==> src/rtl/key_cmd_pkg.sv <==
`timescale 1ns/1ps
// -----------------------------------------------------------------------------
// key_cmd_pkg
// Shared constants for the key command block:
//   - command codes presented on cmd_code
//   - FSM state encoding used by key_cmd
//   - button bit positions and the default debounce depth
//   - dir_code(): maps a one-hot direction event vector to its command code
// -----------------------------------------------------------------------------
package key_cmd_pkg;

  // Default number of agreeing sample ticks needed to flip a debounced button.
  // Legal range is 2..15; the debounce counter is 4 bits wide.
  localparam int unsigned DB_SAMPLES_DEFAULT = 4;

  // Number of buttons handled by the block.
  localparam int NUM_BTN = 5;

  // Button bit positions inside btn_raw / btn_stable.
  localparam int BTN_UP      = 0;
  localparam int BTN_DOWN    = 1;
  localparam int BTN_LEFT    = 2;
  localparam int BTN_RIGHT   = 3;
  localparam int BTN_RESTART = 4;

  // Command codes.
  localparam logic [2:0] CMD_NONE    = 3'd0;
  localparam logic [2:0] CMD_UP      = 3'd1;
  localparam logic [2:0] CMD_DOWN    = 3'd2;
  localparam logic [2:0] CMD_LEFT    = 3'd3;
  localparam logic [2:0] CMD_RIGHT   = 3'd4;
  localparam logic [2:0] CMD_RESTART = 3'd5;

  // FSM state encoding.
  localparam logic [1:0] ST_IDLE         = 2'd0;
  localparam logic [1:0] ST_PENDING      = 2'd1;
  localparam logic [1:0] ST_WAIT_RELEASE = 2'd2;

  // Direction event vector (bits [3:0] of the press-event vector) to command
  // code. Anything other than exactly one direction bit maps to CMD_NONE.
  function automatic logic [2:0] dir_code(input logic [3:0] i_ev);
    logic [2:0] v_code;
    case (i_ev)
      4'b0001: v_code = CMD_UP;
      4'b0010: v_code = CMD_DOWN;
      4'b0100: v_code = CMD_LEFT;
      4'b1000: v_code = CMD_RIGHT;
      default: v_code = CMD_NONE;
    endcase
    return v_code;
  endfunction

endpackage

==> src/rtl/key_cmd_debounce.sv <==
`timescale 1ns/1ps
// -----------------------------------------------------------------------------
// key_debounce
// One button: 2-flop synchronizer into clk, agreement counter and debounced
// level. The counter only moves on i_tick (the slow sample strobe):
//   - synced sample differs from the stable level -> count up
//   - synced sample equals the stable level       -> count cleared
//   - count reaches DB_SAMPLES                     -> stable level flips,
//                                                     count cleared
// Between ticks everything except the synchronizer is frozen, so a stuck
// sample clock freezes the debounced level.
//
// Ports
//   clk       in   system clock
//   rst_n     in   asynchronous active-low reset
//   i_tick    in   one-cycle sample strobe
//   i_raw     in   raw (asynchronous) button level, active high
//   o_stable  out  debounced button level (registered)
// -----------------------------------------------------------------------------
module key_debounce
  import key_cmd_pkg::*;
#(
  parameter int unsigned DB_SAMPLES = DB_SAMPLES_DEFAULT
) (
  input  logic clk,
  input  logic rst_n,
  input  logic i_tick,
  input  logic i_raw,
  output logic o_stable
);

  localparam logic [3:0] CNT_LAST = 4'(DB_SAMPLES);

  logic       r_meta;
  logic       r_sync;
  logic       r_stable;
  logic [3:0] r_cnt;

  logic       w_differs;
  logic [3:0] w_cnt_next;

  assign w_differs  = r_sync ^ r_stable;
  assign w_cnt_next = r_cnt + 4'd1;
  assign o_stable   = r_stable;

  // Two-flop synchronizer for the raw button level.
  always_ff @(posedge clk or negedge rst_n) begin
    if (!rst_n) begin
      r_meta <= 1'b0;
      r_sync <= 1'b0;
    end else begin
      r_meta <= i_raw;
      r_sync <= r_meta;
    end
  end

  // Agreement counter and debounced level, advanced only on sample ticks.
  always_ff @(posedge clk or negedge rst_n) begin
    if (!rst_n) begin
      r_cnt    <= 4'd0;
      r_stable <= 1'b0;
    end else if (i_tick) begin
      if (!w_differs) begin
        r_cnt <= 4'd0;
      end else if (w_cnt_next == CNT_LAST) begin
        r_cnt    <= 4'd0;
        r_stable <= ~r_stable;
      end else begin
        r_cnt <= w_cnt_next;
      end
    end else begin
      r_cnt    <= r_cnt;
      r_stable <= r_stable;
    end
  end

endmodule

==> src/rtl/key_cmd.sv <==
`timescale 1ns/1ps
// -----------------------------------------------------------------------------
// key_cmd
// Turns five raw push buttons into single game commands.
//   - slow_in (a divided clock, treated as data) is synchronized and
//     edge-detected into a one-cycle sample tick.
//   - Each button is debounced by its own key_debounce instance.
//   - A 0->1 change of a debounced bit is a press event; events are looked
//     at in the cycle after the tick that produced them.
//   - The FSM issues one command per press and then waits for all buttons
//     to be released before accepting another press. Presses arriving while
//     a command is pending or while waiting for release are dropped.
//
// Ports
//   clk         in   system clock, rising edge
//   rst_n       in   asynchronous active-low reset
//   slow_in     in   sample clock from the divider (rising edge = one tick)
//   btn_raw     in   [0] up [1] down [2] left [3] right [4] restart
//   cmd_ready   in   consumer accepts the pending command
//   cmd_valid   out  command pending (registered)
//   cmd_code    out  command code, 0 whenever cmd_valid is 0 (registered)
//   btn_stable  out  debounced button levels (registered)
// -----------------------------------------------------------------------------
module key_cmd
  import key_cmd_pkg::*;
#(
  parameter int unsigned DB_SAMPLES = DB_SAMPLES_DEFAULT
) (
  input  logic       clk,
  input  logic       rst_n,
  input  logic       slow_in,
  input  logic [4:0] btn_raw,
  input  logic       cmd_ready,
  output logic       cmd_valid,
  output logic [2:0] cmd_code,
  output logic [4:0] btn_stable
);

  logic       r_slow_meta;
  logic       r_slow_sync;
  logic       r_slow_prev;
  logic       w_tick;

  logic [4:0] w_stable;
  logic [4:0] r_stable_prev;
  logic [4:0] w_press;
  logic [2:0] w_dir;

  logic [1:0] r_state;
  logic       r_cmd_valid;
  logic [2:0] r_cmd_code;
  logic [1:0] w_state_next;
  logic       w_valid_next;
  logic [2:0] w_code_next;

  // Synchronize slow_in and keep its previous synced sample for edge detect.
  always_ff @(posedge clk or negedge rst_n) begin
    if (!rst_n) begin
      r_slow_meta <= 1'b0;
      r_slow_sync <= 1'b0;
      r_slow_prev <= 1'b0;
    end else begin
      r_slow_meta <= slow_in;
      r_slow_sync <= r_slow_meta;
      r_slow_prev <= r_slow_sync;
    end
  end

  assign w_tick = r_slow_sync & ~r_slow_prev;

  for (genvar gi = 0; gi < NUM_BTN; gi++) begin : g_btn
    key_debounce #(
      .DB_SAMPLES (DB_SAMPLES)
    ) u_debounce (
      .clk      (clk),
      .rst_n    (rst_n),
      .i_tick   (w_tick),
      .i_raw    (btn_raw[gi]),
      .o_stable (w_stable[gi])
    );
  end

  // Delayed copy of the debounced levels; a press shows up for exactly the
  // one cycle after the tick that raised the debounced bit.
  always_ff @(posedge clk or negedge rst_n) begin
    if (!rst_n) begin
      r_stable_prev <= 5'd0;
    end else begin
      r_stable_prev <= w_stable;
    end
  end

  assign w_press = w_stable & ~r_stable_prev;
  assign w_dir   = dir_code(w_press[3:0]);

  // Next-state / next-output decode for the command FSM.
  always_comb begin
    w_state_next = r_state;
    w_valid_next = r_cmd_valid;
    w_code_next  = r_cmd_code;
    case (r_state)
      ST_IDLE: begin
        if (w_press[BTN_RESTART]) begin
          // Restart wins over any simultaneous direction presses.
          w_state_next = ST_PENDING;
          w_valid_next = 1'b1;
          w_code_next  = CMD_RESTART;
        end else if (w_press != 5'd0) begin
          // A direction command needs a lone direction press with nothing
          // else held; any other combination is swallowed until release.
          if ((w_dir != CMD_NONE) && (w_stable == w_press)) begin
            w_state_next = ST_PENDING;
            w_valid_next = 1'b1;
            w_code_next  = w_dir;
          end else begin
            w_state_next = ST_WAIT_RELEASE;
            w_valid_next = 1'b0;
            w_code_next  = CMD_NONE;
          end
        end else begin
          w_state_next = ST_IDLE;
          w_valid_next = 1'b0;
          w_code_next  = CMD_NONE;
        end
      end
      ST_PENDING: begin
        if (cmd_ready) begin
          w_state_next = ST_WAIT_RELEASE;
          w_valid_next = 1'b0;
          w_code_next  = CMD_NONE;
        end else begin
          w_state_next = ST_PENDING;
          w_valid_next = 1'b1;
          w_code_next  = r_cmd_code;
        end
      end
      ST_WAIT_RELEASE: begin
        if (w_stable == 5'd0) begin
          w_state_next = ST_IDLE;
        end else begin
          w_state_next = ST_WAIT_RELEASE;
        end
        w_valid_next = 1'b0;
        w_code_next  = CMD_NONE;
      end
      default: begin
        w_state_next = ST_IDLE;
        w_valid_next = 1'b0;
        w_code_next  = CMD_NONE;
      end
    endcase
  end

  // FSM state and registered command outputs.
  always_ff @(posedge clk or negedge rst_n) begin
    if (!rst_n) begin
      r_state     <= ST_IDLE;
      r_cmd_valid <= 1'b0;
      r_cmd_code  <= CMD_NONE;
    end else begin
      r_state     <= w_state_next;
      r_cmd_valid <= w_valid_next;
      r_cmd_code  <= w_code_next;
    end
  end

  assign cmd_valid  = r_cmd_valid;
  assign cmd_code   = r_cmd_code;
  assign btn_stable = w_stable;

endmodule

==> config.mk <==
export PLATFORM = ihp-sg13g2
export DESIGN_NAME = key_cmd
export DESIGN_NICKNAME = d
export VERILOG_FILES = /design/src/rtl/key_cmd_pkg.sv /design/src/rtl/key_cmd_debounce.sv /design/src/rtl/key_cmd.sv
export SDC_FILE = /design/constraint.sdc
export NUM_CORES = 1
export LEC_CHECK = 0
export BUFFER_PORTS_ARGS = -buffer_cell sg13g2_buf_2
export CORE_ASPECT_RATIO = 0.6
export CORE_MARGIN = 24
export CORE_UTILIZATION = 40
export CTS_CLUSTER_DIAMETER = 60
export DETAILED_ROUTE_END_ITERATION = 7
export PLACE_DENSITY = 0.58
export SLEW_MARGIN = 0
export SYNTH_ARGS = -nofsm -noshare
export SYNTH_HDL_FRONTEND = slang
export SYNTH_SLANG_ARGS = --single-unit
export TNS_END_PERCENT = 30
==> constraint.sdc <==
create_clock -name clk -period 2.1 [get_ports clk]
set_input_delay 0.21 -clock clk [delete_from_list [all_inputs] [get_ports clk]]
set_output_delay 0.21 -clock clk [all_outputs]
set_load 0.03 [all_outputs]
==> impl_metrics.env <==
export IMPL_syn_inst=192
export IMPL_cts_setup_buffers=0
export IMPL_final_cells=221
export IMPL_insertion_delay_ps=230
export IMPL_power_frac_comb=0.214
export IMPL_end_kind="register"
export IMPL_drtIter0Drc=94
export IMPL_crit_required_ps=2210
export IMPL_vias=1448
export IMPL_p_clk_frac=0.132
export IMPL_clock_path_buffers=2
export IMPL_worstHoldPathType="primary input to register"
export IMPL_min_delay_start="slow_in"
export IMPL_ys_ff_latch=48
export IMPL_regToRegEndpoint="g_btn[1].u_debounce.o_stable"
export IMPL_io_pins=18
export IMPL_syn_cell_area_um2=3780
export IMPL_drv_fanout=0
export IMPL_ctsHoldBuffers=0
export IMPL_die_w_um=174
export IMPL_relSlewSlack=0.878
export IMPL_cts_resized=0
export IMPL_cts_sinks=48
export IMPL_ys_top_cells_by_count="dfrbpq_1 (48), o21ai_1 (19), nand2_1 (17)"
export IMPL_place_congestion=0.464
export IMPL_postPlaceCellArea_um2=3950
export IMPL_design_area_um2=4080
export IMPL_routedWlPerCell_um=25.3
export IMPL_rsz0062_at_grt="false"
export IMPL_drive_gt1_frac=0.140
export IMPL_dp_cells=212
export IMPL_yosys_warnings=1
export IMPL_power_leakage_nw=322
export IMPL_clk_pin_slew_ps=50
export IMPL_clockRootBuffer="buf_4"
export IMPL_die_area_um2=21400
export IMPL_synth_top_area_cell="dfrbpq_1"
export IMPL_initial_utilization=0.420
export IMPL_drtPass1Iterations=4
export IMPL_globalRouteTotalUtil=0.0372
export IMPL_seq_area_um2=2350
export IMPL_place_hpwl_um=4250
export IMPL_worstHoldPathCells=1
export IMPL_io_buffers=17
export IMPL_hold_viol=0
export IMPL_utilization=0.453
export IMPL_rrSetupSlack_ps=1000
export IMPL_syn_nets=201
export IMPL_tap_cells=0
export IMPL_hold_path_end="r_slow_meta"
export IMPL_startpoint_type="register"
export IMPL_antenna_found_initial=0
export IMPL_maxSlewViolCount=0
export IMPL_p_sw_mw=0.625
export IMPL_fin_ws_ps=997
export IMPL_status="complete, no violations"
export IMPL_ctsHtreeMaxLevel=3
export IMPL_drc=0
export IMPL_wl_um=5600
export IMPL_grt_pass1_vias=1505
export IMPL_synth_most_common_cell="dfrbpq_1"
export IMPL_swShare=0.244
export IMPL_setup_violations=0
export IMPL_p_int_mw=1.94
export IMPL_antenna_left=0
export IMPL_ys_types=28
export IMPL_peakVddDrop_v=0.00751
export IMPL_diodes=0
export IMPL_path_class="register to register"
export IMPL_cts_tree="done"
export IMPL_core_area_um2=9000
export IMPL_area_delta_synth_final_pct=7.82
export IMPL_fin_crit_sh=0.525
export IMPL_multiInputGateArea_um2=1310
export IMPL_power_mw=2.57
export IMPL_rr_worst_depth=5
export IMPL_syn_area_per_cell_um2=19.7
export IMPL_grt_max_degree=9
export IMPL_grt_pass1_wl_um=9200
export IMPL_fmax_mhz=907
export IMPL_tightest_slew_ps=305
export IMPL_p_seq_frac=0.655
export IMPL_post_place_ws_ps=996
export IMPL_overflow=0
export IMPL_die_h_um=123
export IMPL_ys_seq_area_frac=0.622
export IMPL_fin_crit_ps=1100
export IMPL_fill_cells=542
export IMPL_synthTopCellsByArea="dfrbpq_1 (62%), o21ai_1 (4.6%), nor4_1 (3.5%), nand2_1 (3.3%), xnor2_1 (3.1%)"
export IMPL_rows=19
export IMPL_holdWs_ps=64.1
export IMPL_skew_ps=3.92
export IMPL_synth_top_area_frac=0.622
export IMPL_ys_flop_type="dfrbpq_1"
export IMPL_maxCapViolations=0
export IMPL_power_density_nw_per_um2=629
export IMPL_path_max_fanout=8
export IMPL_critPathArrivalTime_ps=1220
export IMPL_numCtsBuffers=9
export IMPL_r2r_start="r_slow_sync"
export IMPL_crit_path_start="r_slow_sync"
export IMPL_layout_nets=232
export IMPL_viasPerCell=6.55
export IMPL_tns_ps=0
layout by cell type (no fill, tap or decap), types with 2 or more instances in the layout:
cell type	netlist	routed
nor2b_1	3	3
nand2_1	17	17
nor2_1	5	5
mux2_1	4	4
nor4_1	12	12
buf_1	6	12
o21ai_1	19	19
nand3b_1	2	2
nor3_1	10	10
nand4_1	3	3
buf_2	2	17
a21oi_1	5	5
and3_1	2	2
xnor2_1	8	8
inv_1	8	8
a22oi_1	6	6
a221oi_1	3	3
buf_4	1	9
nand3_1	3	3
nor2b_2	4	4
dfrbpq_1	48	48
a21o_1	4	4
nand2b_1	12	12
power by group through the flow:
stage               Sequential, mW  Combinational (mW)  Clock (mW)
floorplan                     1.68               0.405           0
global placement              1.69               0.537           0
detailed placement            1.69               0.555           0
CTS                           1.68               0.554       0.351
global route                  1.71               0.608       0.385
finish                        1.68               0.548       0.338
per-layer routing:
metal | GRT usage | wire, um | up-vias
Metal1 | - | - | 776
Metal2 | 0.0921 | 2990 | 652
Metal3 | 0.0604 | 2560 | 20
Metal4 | 0 | 50 | 0
Metal5 | 0 | 0 | -
worst max-delay path, cell delays in order, from the launching register on:
cell and delay, ps:
dfrbpq_1 190, nor2b_2 170, buf_1 180, nand3_1 130, nor3_1 130, mux2_1 180
logic make-up (layout without fill, tap and decap cells):
group / Yosys count / count (layout) / synth area share
buffers and inverters: 17 / 46 / 0.0317
multiplexers: 5 / 5 / 0.0245
AO/OA/AOI/OAI: 37 / 37 / 0.0998
XOR/XNOR: 9 / 9 / 0.0346
flip-flops: 48 / 48 / 0.622
AND/OR/NAND/NOR: 76 / 76 / 0.188
layout make-up:
cell class              count  area share
multi-input cells         127       0.321
clock buffers               9      0.0320
flip-flops and latches     48       0.577
repair buffers             29      0.0592
inverters                   8      0.0107
registers in the layout, summed over array words and instances (netlist names):
signal / cells
cmd_code: 3
cmd_valid: 1
g_btn.u_debounce.o_stable: 5
g_btn.u_debounce.r_cnt: 20
g_btn.u_debounce.r_meta: 5
g_btn.u_debounce.r_sync: 5
r_slow_meta: 1
r_slow_prev: 1
r_slow_sync: 1
r_stable_prev: 5
r_state: 1
worst max-delay path by stage:
stage | to | cells past startpoint | slack [ps]
5_1_grt | g_btn[1].u_debounce.o_stable | 5 | 870
2_1_floorplan | cmd_valid | 5 | 1170
4_1_cts | g_btn[1].u_debounce.o_stable | 5 | 990
3_5_place_dp | g_btn[1].u_debounce.o_stable | 5 | 1000
3_3_place_gp | g_btn[1].u_debounce.o_stable | 5 | 1030
6_report | g_btn[1].u_debounce.o_stable | 5 | 1000
(Power assumes the default switching activity.)
